`src/rtl/fixed_float_pkg.sv`:
```
// Shared constants and opcode encoding for the fixed/float converter.
package fixed_float_pkg;

    localparam int unsigned DATA_W   = 32;
    localparam int unsigned EXP_W    = 8;
    localparam int unsigned MAN_W    = 23;
    localparam int unsigned EXP_BIAS = 127;

    typedef enum logic {
        OP_FIX2FLT = 1'b0,
        OP_FLT2FIX = 1'b1
    } op_e;

endpackage : fixed_float_pkg

```
`src/rtl/lod32.sv`:
```
// Combinational leading-one detector: index of the most significant set bit.
module lod32 (
    input  logic [31:0] in_vec,
    output logic [4:0]  idx,
    output logic        valid
);

    always_comb begin
        idx = 5'd0;
        for (int i = 0; i < 32; i++) begin
            if (in_vec[i]) begin
                idx = 5'(i);
            end
        end
        valid = |in_vec;
    end

endmodule : lod32

```
`src/rtl/fixed_float_conversion.sv`:
```
// Single-cycle fixed-point <-> IEEE-754 single converter with one output register.
module fixed_float_conversion
    import fixed_float_pkg::*;
(
    input  logic        clk,
    input  logic        rst,
    input  logic [31:0] targetnumber,
    input  logic [4:0]  fixpointpos,
    input  logic        opcode,
    output logic [31:0] result
);

    logic [DATA_W-1:0] result_q;
    logic [DATA_W-1:0] result_d;

    // fixed -> float datapath
    logic              fx_sign;
    logic [DATA_W-1:0] fx_mag;
    logic [4:0]        fx_lead;
    logic              fx_nonzero;
    logic [DATA_W-1:0] fx_norm;
    logic [EXP_W-1:0]  fx_exp;
    logic [MAN_W-1:0]  fx_man;
    logic [DATA_W-1:0] fx_out;

    // float -> fixed datapath
    logic              fl_sign;
    logic [EXP_W-1:0]  fl_exp;
    logic [63:0]       fl_sig;
    logic signed [9:0] fl_shift;
    logic signed [9:0] fl_rshift;
    logic [63:0]       fl_mag;
    logic              fl_ovf;
    logic              fl_sat;
    logic [DATA_W-1:0] fl_out;

    lod32 u_lod32 (
        .in_vec (fx_mag),
        .idx    (fx_lead),
        .valid  (fx_nonzero)
    );

    // Two's-complement magnitude; 0x80000000 naturally maps to 2^31 unsigned.
    always_comb begin
        fx_sign = targetnumber[DATA_W-1];
        fx_mag  = fx_sign ? (~targetnumber + 32'd1) : targetnumber;
        fx_norm = fx_mag << (5'd31 - fx_lead);
        fx_exp  = EXP_W'(EXP_BIAS + 32'(fx_lead) - 32'(fixpointpos));
        fx_man  = MAN_W'(fx_norm >> 8);
        fx_out  = fx_nonzero ? {fx_sign, fx_exp, fx_man} : '0;
    end

    // Shift distance can reach +135 / -149, so work in 10-bit signed and 64-bit magnitude.
    always_comb begin
        fl_sign   = targetnumber[DATA_W-1];
        fl_exp    = targetnumber[DATA_W-2 -: EXP_W];
        fl_sig    = {40'd0, 1'b1, targetnumber[MAN_W-1:0]};
        fl_shift  = $signed({2'b00, fl_exp}) - 10'sd127
                  + $signed({5'b00000, fixpointpos}) - 10'sd23;
        fl_rshift = -fl_shift;
        fl_mag    = '0;
        fl_ovf    = 1'b0;
        if (fl_shift >= 10'sd0) begin
            if (fl_shift > 10'sd40) begin
                fl_ovf = 1'b1;
            end else begin
                fl_mag = fl_sig << 6'(fl_shift);
            end
        end else if (fl_rshift < 10'sd24) begin
            fl_mag = fl_sig >> 6'(fl_rshift);
        end
        fl_sat = fl_ovf || (fl_exp == 8'hFF)
              || (!fl_sign && (fl_mag > 64'h0000_0000_7FFF_FFFF))
              || ( fl_sign && (fl_mag > 64'h0000_0000_8000_0000));
        if (fl_exp == 8'h00) begin
            fl_out = '0;
        end else if (fl_sat) begin
            fl_out = fl_sign ? 32'h8000_0000 : 32'h7FFF_FFFF;
        end else if (fl_sign) begin
            fl_out = ~fl_mag[31:0] + 32'd1;
        end else begin
            fl_out = fl_mag[31:0];
        end
    end

    always_comb begin
        result_d = (op_e'(opcode) == OP_FLT2FIX) ? fl_out : fx_out;
    end

    always_ff @(posedge clk or negedge rst) begin
        if (!rst) begin
            result_q <= '0;
        end else begin
            result_q <= result_d;
        end
    end

    assign result = result_q;

endmodule : fixed_float_conversion

```
`config.mk`:
```
export PLATFORM = asap7
export DESIGN_NAME = fixed_float_conversion
export DESIGN_NICKNAME = d
export VERILOG_FILES = /design/src/rtl/fixed_float_pkg.sv /design/src/rtl/lod32.sv /design/src/rtl/fixed_float_conversion.sv
export SDC_FILE = /design/constraint.sdc
export NUM_CORES = 1
export LEC_CHECK = 0
export BUFFER_PORTS_ARGS = -buffer_cell BUFx2_ASAP7_75t_R
export CAP_MARGIN = 10
export CELL_PAD_IN_SITES_DETAIL_PLACEMENT = 0
export CELL_PAD_IN_SITES_GLOBAL_PLACEMENT = 1
export CORE_ASPECT_RATIO = 0.6
export CORE_MARGIN = 1.5
export CORE_UTILIZATION = 46
export CORNER = TC
export CTS_BUF_LIST = BUFx4_ASAP7_75t_R
export DETAILED_ROUTE_END_ITERATION = 7
export PLACE_DENSITY_LB_ADDON = 0.05
export SLEW_MARGIN = 20
export SYNTH_ARGS = -nofsm -noshare
export SYNTH_HDL_FRONTEND = slang
export SYNTH_SLANG_ARGS = --single-unit
```
`constraint.sdc`:
```
# times in ps, capacitances in fF
create_clock -name clk -period 1440 [get_ports clk]
set_clock_uncertainty 15 [all_clocks]
set_input_delay 144 -clock clk [delete_from_list [all_inputs] [get_ports clk]]
set_output_delay 144 -clock clk [all_outputs]
set_load 2 [all_outputs]
```
==> results of run 1 <==
final cells by class:
type | instances | area (sq um)
inverters | 91 | 3.98
multi-input cells | 1273 | 138
tie cells | 32 | 1.40
well taps | 106 | 3.09
clock inverters | 1 | 0.0583
fillers | 1996 | 183
flip-flops and latches | 32 | 12.1
clock buffers | 7 | 0.714
repair buffers | 81 | 6.05
per-stage QoR:
| stage | utilization (%) | cell area [sq um] | hold slack, ps | setup WS [ps] | instances |
|---|---|---|---|---|---|
| 3_3_place_gp | 47.2 | 164 | 159 | 146 | 1615 |
| 3_5_place_dp | 47.2 | 164 | 159 | 126 | 1615 |
| 4_1_cts | 47.5 | 165 | 96.6 | 186 | 1623 |
| 5_1_grt | 47.5 | 165 | 97.8 | 144 | 1623 |
| 2_1_floorplan | - | 165 | 108 | 260 | 1553 |
| 6_report | 47.5 | 165 | 96.2 | 180 | 1623 |
cells in the final DEF (no fill, tap or decap), types with 5 or more instances in the layout:
cell type    Yosys  final
NAND3x1         14     14
NOR2x1          59     59
AOI211x1        15     15
AO22x1          11     11
AO21x1         117    117
INVx1           91     91
OA31x2          14     14
AND3x1         119    119
FAx1             7      7
AND2x2         135    135
NOR3x1          19     19
BUFx2          104     71
AO211x2          5      5
NAND2x1        116    116
AO33x2           9      9
XOR2x2          11     11
OA211x2         51     51
DFFASRHQNx1     32     32
AO32x1          32     32
OA33x2          12     12
OA21x2          73     73
AOI22x1         10     10
OA22x2          17     17
BUFx3           15     10
XNOR2x2         53     53
AOI221x1         9      9
AOI21x1         37     37
BUFx4            0      7
AND5x1           8      8
OR5x1           11     11
OR4x1           25     25
OR2x2           39     39
OR3x1          139    139
OAI22x1          5      5
OAI21x1         27     27
TIEHIx1          1     32
AND4x1          28     28
AO221x1         25     25
per-layer routing:
| layer | wire, microns | share of wire, % | global-route usage, % | vias to the layer above |
|---|---|---|---|---|
| M7 | 0 | 0 | 0 | - |
| M2 | 2230 | 40 | 34.4 | 8633 |
| M1 | - | - | - | 5559 |
| M6 | 1 | 0.018 | 0 | 0 |
| M3 | 2360 | 42 | 23.2 | 1389 |
| M5 | 87 | 1.6 | 1.19 | 2 |
| M4 | 887 | 16 | 6.12 | 118 |
cells by family (layout without fill, tap and decap cells):
| kind of cell | after synthesis | after routing | synth area share, % |
|---|---|---|---|
| XOR/XNOR | 67 | 67 | 6.60 |
| flip-flops | 32 | 32 | 7.42 |
| AO/OA/AOI/OAI | 476 | 476 | 35.4 |
| other | 1 | 32 | 0.0267 |
| buffers and inverters | 216 | 180 | 8.41 |
| adder cells (fa/ha/maj) | 10 | 10 | 1.11 |
| AND/OR/NAND/NOR | 720 | 720 | 41.1 |
power by group through the flow:
stage	clock (mW)	sequential [mW]	combinational, mW
2_1_floorplan	0	0.0384	0.338
3_3_place_gp	0	0.0395	0.391
3_5_place_dp	0	0.0393	0.391
4_1_cts	0.0182	0.0387	0.392
5_1_grt	0.0192	0.0389	0.410
6_report	0.0182	0.0386	0.397
how the worst min path moves through the flow:
stage | startpoint | end | slack, ps
4_1_cts | rst | result[31]$_DFF_PN0_ | 97
2_1_floorplan | rst | result[0]$_DFF_PN0_ | 108
3_3_place_gp | rst | result[22]$_DFF_PN0_ | 159
3_5_place_dp | rst | result[31]$_DFF_PN0_ | 159
6_report | rst | result[22]$_DFF_PN0_ | 96
5_1_grt | rst | result[31]$_DFF_PN0_ | 98
==> impl_metrics.py, run 1 <==
metrics = {
    "detailed_routing": {
        "via_count": 15700,
        "vias_per_cell": 9.67,
        "dr.pass1.iters": 4,
        "postRouteAntennaNets": 0,
        "first_iter_violations": 570,
        "drc_errors": 0,
        "routed_wl_mm": 5.56,
        "wl_per_cell_microns": 3.43,
    },
    "power": {
        "power_density_nw_per_um2": 2750,
        "p_sw_mw": 0.240,
        "pwr-share-comb_pct": 87.5,
        "p_int_mw": 0.214,
        "p_sw_share_pct": 52.8,
        "ir_worst_vdd_uv": 687,
        "leakage_nw": 124,
        "power.total_mw": 0.454,
        "seqPwrFrac_pct": 8.5,
        "clockPowerShare_pct": 4.0,
    },
    "synthesis": {
        "yosys-top-cells-count": "OR3x1 (139), AND2x2 (135), AND3x1 (119)",
        "synth-seq-cells": 32,
        "synth-seq-area-share_pct": 7.42,
        "synthArstFlopShare_pct": 100,
        "synthDistinctLibCells": 51,
        "synth.avg_cell_area_sq_um": 0.107,
        "synthFlopType": "DFFASRHQNx1",
        "synthesis.area_sq_um": 164,
        "synth-warning-count": 1,
        "syn-instance-count": 1522,
        "synth.area.top_cells": "OR3x1 (7.4%), DFFASRHQNx1 (7.4%), AND2x2 (7.2%), AND3x1 (6.4%), AO21x1 (6.3%)",
        "synth_most_common_cell": "OR3x1",
        "synth_top_area_share_pct": 7.43,
        "post-synth-top-area-cell": "OR3x1",
    },
    "critical_path": {
        "critPathCaptureType": "flop",
        "crit_path_start_kind": "input port",
        "cp_num_buf_inv": 5,
        "crit_cells": 29,
        "worst_path_largest_cell_delay_ps": 85,
        "worstPathArrival_ps": 1283,
        "crit_end": "result[11]$_DFF_PN0_",
        "worst-setup-path-type": "in2reg",
        "slowest_stage": "FAx1",
        "crit_path_start": "targetnumber[23]",
        "cp_top_family": "simple AND/OR/NAND/NOR gates",
        "required_ps": 1462,
        "path_common_cell": "FAx1",
        "worstPathMaxFanout": 28,
    },
    "timing": {
        "layout_min_cycle_time_ps": 1260,
        "max-slew-margin-rel_pct": 32.2,
        "tightest_slew_ps": 217,
        "fin_crit_sh_pct": 87.5,
        "final.setup.tns_ps": 0,
        "finalMaxSlewViolations": 0,
        "rsz0062_at_grt": "no",
        "fmax_mhz": 793,
        "final-setup-viol-count": 0,
        "timing_hold_violations_final": 0,
    },
    "die": {
        "ios": 72,
        "die_w_microns": 27.3,
        "coreArea_sq_um": 348,
        "die_h_microns": 17.6,
        "die_area_sq_um": 481,
        "start_util_pct": 47.0,
        "core.rowCount": 53,
    },
    "min_path": {
        "hold_class": "in2async",
    },
    "placed_design": {
        "dp_hpwl_mm": 4.42,
        "gp_congestion": 0.646,
        "port_buffers": 71,
    },
    "clock_tree": {
        "clkSlewWorstSetupHoldPaths_ps": 21,
        "cts-resized-gates": 0,
        "cts_hold_buf": 0,
        "cts_buffer_depth": 2,
        "h-tree-depth": 2,
        "clock-sinks": 32,
        "cts_made_buffers": 5,
        "cts_tree": "built",
        "cts_setup_buffers": 0,
        "cts-root-buf": "BUFx4",
    },
    "grt": {
        "grt_max_degree": 54,
        "grt_pass1_wl_mm": 7.88,
        "grt_overflow": 0,
        "grt_pass1_vias": 12700,
        "grt_use_total_pct": 13.3,
    },
    "layout": {
        "diodes": 0,
        "final_layout_size_suffix_gt1_share_pct": 34.7,
        "largest_register_ffs": 32,
        "areaGrowthSynthToFinish_pct": 0.918,
        "final_nets": 1563,
    },
    "flow_run": {
        "maxCapViolCount": 0,
    },
    "outcome": {
        "status": "completed",
    },
}
(Power assumes the default switching activity.)
==> run 2, diff against run 1 <==
GPL_TIMING_DRIVEN = 0   (was default)
clock period = 1250 ps   (was 1440 ps; I/O delays follow)
==> impl_metrics.py, run 2 (synthesized netlist as in run 1, its figures left out) <==
metrics = {
    "layout": {
        "diodes": 0,
        "final_nets": 1660,
        "nFillCells": 2025,
        "largest_register_ffs": 32,
        "final_layout_size_suffix_gt1_share_pct": 38.6,
        "stdcell_count": 1720,
        "areaGrowthSynthToFinish_pct": 5.53,
        "final_cell_mix": "BUFx2 (155), OR3x1 (139), AND2x2 (135), AND3x1 (119), AO21x1 (117)",
        "final_common_cell": "BUFx2",
    },
    "clock_tree": {
        "cts-root-buf": "BUFx4",
        "cts_hold_buf": 0,
        "cts_made_buffers": 5,
        "cts-resized-gates": 0,
        "cts_buffer_depth": 2,
        "clkSlewWorstSetupHoldPaths_ps": 22,
        "h-tree-depth": 2,
        "clock-sinks": 32,
        "cts_tree": "built",
    },
    "critical_path": {
        "worst_path_largest_cell_delay_ps": 62,
        "cp_num_buf_inv": 8,
        "path_common_cell": "FAx1",
        "cp_top_family": "simple AND/OR/NAND/NOR gates",
        "worstPathArrival_ps": 1232,
        "critPathCaptureType": "flop",
        "required_ps": 1274,
        "slowest_stage": "OR5x1",
        "worstPathMaxFanout": 10,
        "crit_path_start_kind": "input port",
        "worst-setup-path-type": "in2reg",
    },
    "timing": {
        "whs_ps": 76.4,
        "max-slew-margin-rel_pct": 55.3,
        "fin_ws_ps": 42.1,
        "fin_crit_sh_pct": 96.6,
        "final-setup-viol-count": 0,
        "layout_min_cycle_time_ps": 1208,
        "rsz0062_at_grt": "no",
        "timing_hold_violations_final": 0,
        "fmax_mhz": 828,
        "tightest_slew_ps": 143,
        "finalMaxSlewViolations": 0,
    },
    "die": {
        "start_util_pct": 47.0,
        "ios": 72,
        "die_area_sq_um": 481,
        "die_w_microns": 27.3,
        "coreArea_sq_um": 348,
        "core.rowCount": 53,
        "die_h_microns": 17.6,
    },
    "flow_run": {
        "maxCapViolCount": 0,
    },
    "detailed_routing": {
        "first_iter_violations": 600,
        "via_count": 16600,
        "routed_wl_mm": 5.95,
        "vias_per_cell": 9.68,
        "postRouteAntennaNets": 0,
        "wl_per_cell_microns": 3.46,
        "route.m4.wl_mm": 1.16,
        "wl_m2_mm": 2.24,
        "drc_errors": 0,
        "dr.pass1.iters": 4,
        "dr_wl_m3_mm": 2.44,
    },
    "power": {
        "p_sw_share_pct": 52.6,
        "pwr-share-comb_pct": 88.3,
        "power_density_nw_per_um2": 3130,
        "ir_worst_vdd_uv": 845,
        "p_sw_mw": 0.284,
        "p_int_mw": 0.256,
        "seqPwrFrac_pct": 8.1,
        "leakage_nw": 133,
        "clockPowerShare_pct": 3.6,
    },
    "placed_design": {
        "gp_congestion": 0.689,
        "pre_cts_ws_ps": -31.6,
        "dp_cells": 1710,
        "port_buffers": 51,
        "dp_hpwl_mm": 4.96,
    },
    "grt": {
        "m3_usage_pct": 24.2,
        "use_m2_pct": 36.1,
        "grt_overflow": 0,
        "grtUsagem4_pct": 8.24,
        "busiest_layer": "M2",
        "grt_pass1_wl_mm": 8.38,
        "grt_pass1_vias": 13700,
        "grt_max_degree": 33,
        "grt_use_total_pct": 14.3,
    },
    "min_path": {
        "hold_class": "in2async",
    },
    "outcome": {
        "status": "completed",
    },
}
==> run 2: cell count changes in the layout (fill, tap and decap cells not counted), sizes merged <==
cell / previous run / this run
BUF: 88 / 183
INV: 92 / 94
==> run 2: power by group through the flow <==
stage / clock network, mW / registers (mW) / logic (mW)
final: 0.0192 / 0.0438 / 0.478
after CTS: 0.0192 / 0.0439 / 0.468
after detailed placement: 0 / 0.0448 / 0.468
after global placement: 0 / 0.0447 / 0.468
after floorplan: 0 / 0.0443 / 0.389
after global routing: 0.0208 / 0.0443 / 0.491
==> run 2: how the worst max path moves through the flow <==
stage	startpoint	to	slack (ps)	cells past startpoint
detailed placement	targetnumber[23]	result[14]$_DFF_PN0_	-32	31
floorplan	targetnumber[23]	result[14]$_DFF_PN0_	89	31
finish	targetnumber[23]	result[21]$_DFF_PN0_	42	32
global route	targetnumber[23]	result[21]$_DFF_PN0_	16	32
global placement	targetnumber[23]	result[14]$_DFF_PN0_	-24	31
CTS	targetnumber[23]	result[21]$_DFF_PN0_	28	31
==> run 2: metal layers <==
layer | part of all wire, % | vias up
M6 | 0.10 | 0
M1 | - | 5753
M4 | 20 | 186
M3 | 41 | 1706
M2 | 38 | 8990
M7 | 0 | -
M5 | 1.9 | 10
==> run 2: area by class of cell <==
class                      count  area [sq um]  share of cell area (%)
multi-input combinational   1273           138                    79.7
timing repair buffer          53          3.89                    2.26
inverter                      91          3.98                    2.31
clock buffer                   5         0.510                   0.296
clock inverter                 3         0.190                   0.110
tie                           32          1.40                   0.811
buffer                       125          9.77                    5.66
sequential                    32          12.1                    7.03
tap                          106          3.09                    1.79
==> run 2: timing repair <==
action / CTS / global route
setup buffers: 0 / 2
endpoints found under the setup margin: 0 / 8
hold endpoints to repair: 0 / 0
==> run 2: per-stage QoR <==
stage	setup TNS [ps]	total power [mW]	cell area [sq um]	util (%)
2_1_floorplan	0	0.434	165	-
4_1_cts	0	0.532	172	49.6
3_3_place_gp	-113	0.512	172	49.4
3_5_place_dp	-281	0.512	172	49.4
6_report	0	0.541	173	49.6
5_1_grt	0	0.556	173	49.6
==> run 3, diff against run 2 <==
CAP_MARGIN = default   (was 10)
SYNTH_HIERARCHICAL = 1   (was default)
SYNTH_MINIMUM_KEEP_SIZE = 0   (was default)
==> impl_metrics.py, run 3 <==
metrics = {
    "detailed_routing": {
        "route.m4.wl_microns": 787,
        "wl_m2_mm": 2.07,
        "vias_per_cell": 9.09,
        "wl_per_cell_microns": 3.16,
        "first_iter_violations": 329,
        "dr_wl_m3_mm": 2.06,
        "postRouteAntennaNets": 0,
        "routed_wl_mm": 5.00,
        "dr.pass1.iters": 4,
        "drc_errors": 0,
        "via_count": 14400,
    },
    "timing": {
        "rsz0062_at_grt": "no",
        "final.setup.tns_ps": 0,
        "layout_min_cycle_time_ps": 927,
        "final-setup-viol-count": 0,
        "finalMaxSlewViolations": 0,
        "max-slew-margin-rel_pct": 56.2,
        "fin_ws_ps": 323,
        "timing_hold_violations_final": 0,
        "tightest_slew_ps": 140,
        "fin_crit_sh_pct": 74.2,
        "fmax_mhz": 1080,
    },
    "layout": {
        "nFillCells": 1879,
        "final_cell_mix": "BUFx2 (155), AO21x1 (124), AND2x2 (121), OR3x1 (116), OA21x2 (96)",
        "multi_input_area_sq_um": 123,
        "final_common_cell": "BUFx2",
        "final_nets": 1525,
        "final_layout_size_suffix_gt1_share_pct": 45.5,
        "areaGrowthSynthToFinish_pct": 6.53,
        "seq_area_sq_um": 12.1,
        "largest_register_ffs": 32,
        "diodes": 0,
    },
    "synthesis": {
        "synthArstFlopShare_pct": 100,
        "synthesis.area_sq_um": 148,
        "synth.avg_cell_area_sq_um": 0.108,
        "yosys-top-cells-count": "AO21x1 (124), AND2x2 (121), OR3x1 (116)",
        "synth-seq-area-share_pct": 8.17,
        "synth.area.top_cells": "DFFASRHQNx1 (8.2%), AO21x1 (7.3%), AND2x2 (7.1%), OR3x1 (6.8%), OA21x2 (6.6%)",
        "post-synth-top-area-cell": "DFFASRHQNx1",
        "synth_top_area_share_pct": 8.17,
        "syn-instance-count": 1377,
        "synthFlopType": "DFFASRHQNx1",
        "synth-seq-cells": 32,
        "synthDistinctLibCells": 53,
        "synth-warning-count": 33,
        "synth_most_common_cell": "AO21x1",
    },
    "grt": {
        "grt_overflow": 0,
        "grt_use_total_pct": 13.1,
        "use_m2_pct": 36.0,
        "grt_pass1_vias": 11900,
        "grtUsagem4_pct": 4.91,
        "m3_usage_pct": 22.1,
        "grt_max_degree": 33,
        "busiest_layer": "M2",
        "grt_pass1_wl_mm": 7.20,
    },
    "power": {
        "clockPowerShare_pct": 3.4,
        "p_int_mw": 0.278,
        "p_sw_share_pct": 48.8,
        "leakage_nw": 126,
        "p_sw_mw": 0.265,
        "seqPwrFrac_pct": 9.3,
        "pwr-share-comb_pct": 87.3,
        "power_density_nw_per_um2": 3430,
        "ir_worst_vdd_uv": 1050,
    },
    "die": {
        "ios": 72,
        "die_h_microns": 16.9,
        "start_util_pct": 46.5,
        "core.rowCount": 51,
        "die_w_microns": 26.2,
        "coreArea_sq_um": 319,
        "die_area_sq_um": 443,
    },
    "clock_tree": {
        "clock-sinks": 32,
        "cts-resized-gates": 0,
        "cts_setup_buffers": 0,
        "clkSlewWorstSetupHoldPaths_ps": 21,
        "cts_made_buffers": 5,
        "h-tree-depth": 2,
        "cts-root-buf": "BUFx4",
        "cts_tree": "built",
        "cts_hold_buf": 0,
        "cts_buffer_depth": 2,
    },
    "critical_path": {
        "crit_path_start_kind": "input port",
        "slowest_stage": "OR5x1",
        "critPathCaptureType": "flop",
        "worstPathArrival_ps": 950,
        "crit_chain": "BUFx2 > OR5x1 > OR5x1 > OR3x1 > OR4x1 > OR3x1 > AND2x2 > XNOR2x2 > INVx1 > OR3x1 > AO21x1 > OA22x2 > BUFx2 > BUFx2 > BUFx2 > AND2x2 > FAx1 > FAx1 > INVx1 > FAx1 > INVx1 > FAx1 > AO221x1",
        "worst-setup-path-type": "in2reg",
        "crit_path_start": "targetnumber[1]",
        "worstPathMaxFanout": 10,
        "required_ps": 1273,
        "worst_path_largest_cell_delay_ps": 66,
    },
    "placed_design": {
        "gp_congestion": 0.662,
        "dp_hpwl_mm": 4.17,
        "pre_cts_ws_ps": 265,
        "port_buffers": 64,
    },
    "outcome": {
        "status": "completed",
    },
    "flow_run": {
        "maxCapViolCount": 0,
    },
    "min_path": {
        "hold_class": "in2async",
    },
}
run 3: changes by cell type after synthesis, moves of 15 or more:
cell     delta
XOR2x2     +17
OA21x2     +23
AND4x1     -25
OA211x2    +30
AND3x1     -43
NOR2x1     -17
NAND2x1    -38
OA22x2     -15
OR3x1      -23
OR2x2      +40
run 3: layout make-up:
class | count | area share [%]
Tie cell | 32 | 0.885
Inverter | 89 | 2.47
Timing Repair Buffer | 64 | 2.95
Clock inverter | 3 | 0.120
Sequential cell | 32 | 7.67
Multi-Input combinational cell | 1144 | 77.9
Clock buffer | 5 | 0.323
Tap cell | 102 | 1.88
Buffer | 111 | 5.76
run 3: path summary, 6_finish.rpt:
check	slack, ps	cells after the start	to
max	323	23	result[27]$_DFF_PN0_
min	74	1	result[17]$_DFF_PN0_
max in group asynchronous	1113	1	result[12]$_DFF_PN0_
min in group clk	118	3	result[8]$_DFF_PN0_
run 3: cells by family (layout without fill, tap and decap cells):
family                   after synthesis  after routing  synth area share [%]
other                                  1             32                0.0295
AND/OR/NAND/NOR                      590            590                  37.2
flip-flops                            32             32                  8.17
AO/OA/AOI/OAI                        469            469                  36.4
buffers and inverters                200            272                  8.77
XOR/XNOR                              76             76                  8.29
adder cells (fa/ha/maj)                9              9                  1.10
run 3: power groups by stage:
stage	clock network [mW]	registers (mW)	logic, mW
floorplan	0	0.0508	0.390
global route	0.0198	0.0511	0.489
detailed placement	0	0.0515	0.467
global placement	0	0.0515	0.467
CTS	0.0186	0.0506	0.468
finish	0.0185	0.0505	0.474
run 3: through the flow:
stage / hold WS (ps) / total power [mW] / util [%] / area, sq um / instances
after floorplan: 88.8 / 0.441 / - / 150 / 1408
after global placement: 138 / 0.519 / 49.3 / 157 / 1574
after detailed placement: 139 / 0.519 / 49.3 / 157 / 1574
after CTS: 76.5 / 0.538 / 49.6 / 158 / 1582
after global routing: 76.2 / 0.560 / 49.6 / 158 / 1582
final: 73.5 / 0.543 / 49.6 / 158 / 1582
run 3: metal layers:
layer  up-vias  part of all wire [%]
M1        5116                     -
M2        7848                    41
M3        1305                    41
M4         112                    16
M5           4                   1.6
M6           0                  0.16
M7           -                     0
run 3: worst max-delay path, delay by kind of cell:
kind	cells	cell delay [ps]
AOI/OAI and AO/OA	3	92
xor gates and xnor gates	1	32
adders and majority gates	4	138
buffers and inverters	7	199
and+or+nand+nor	8	353
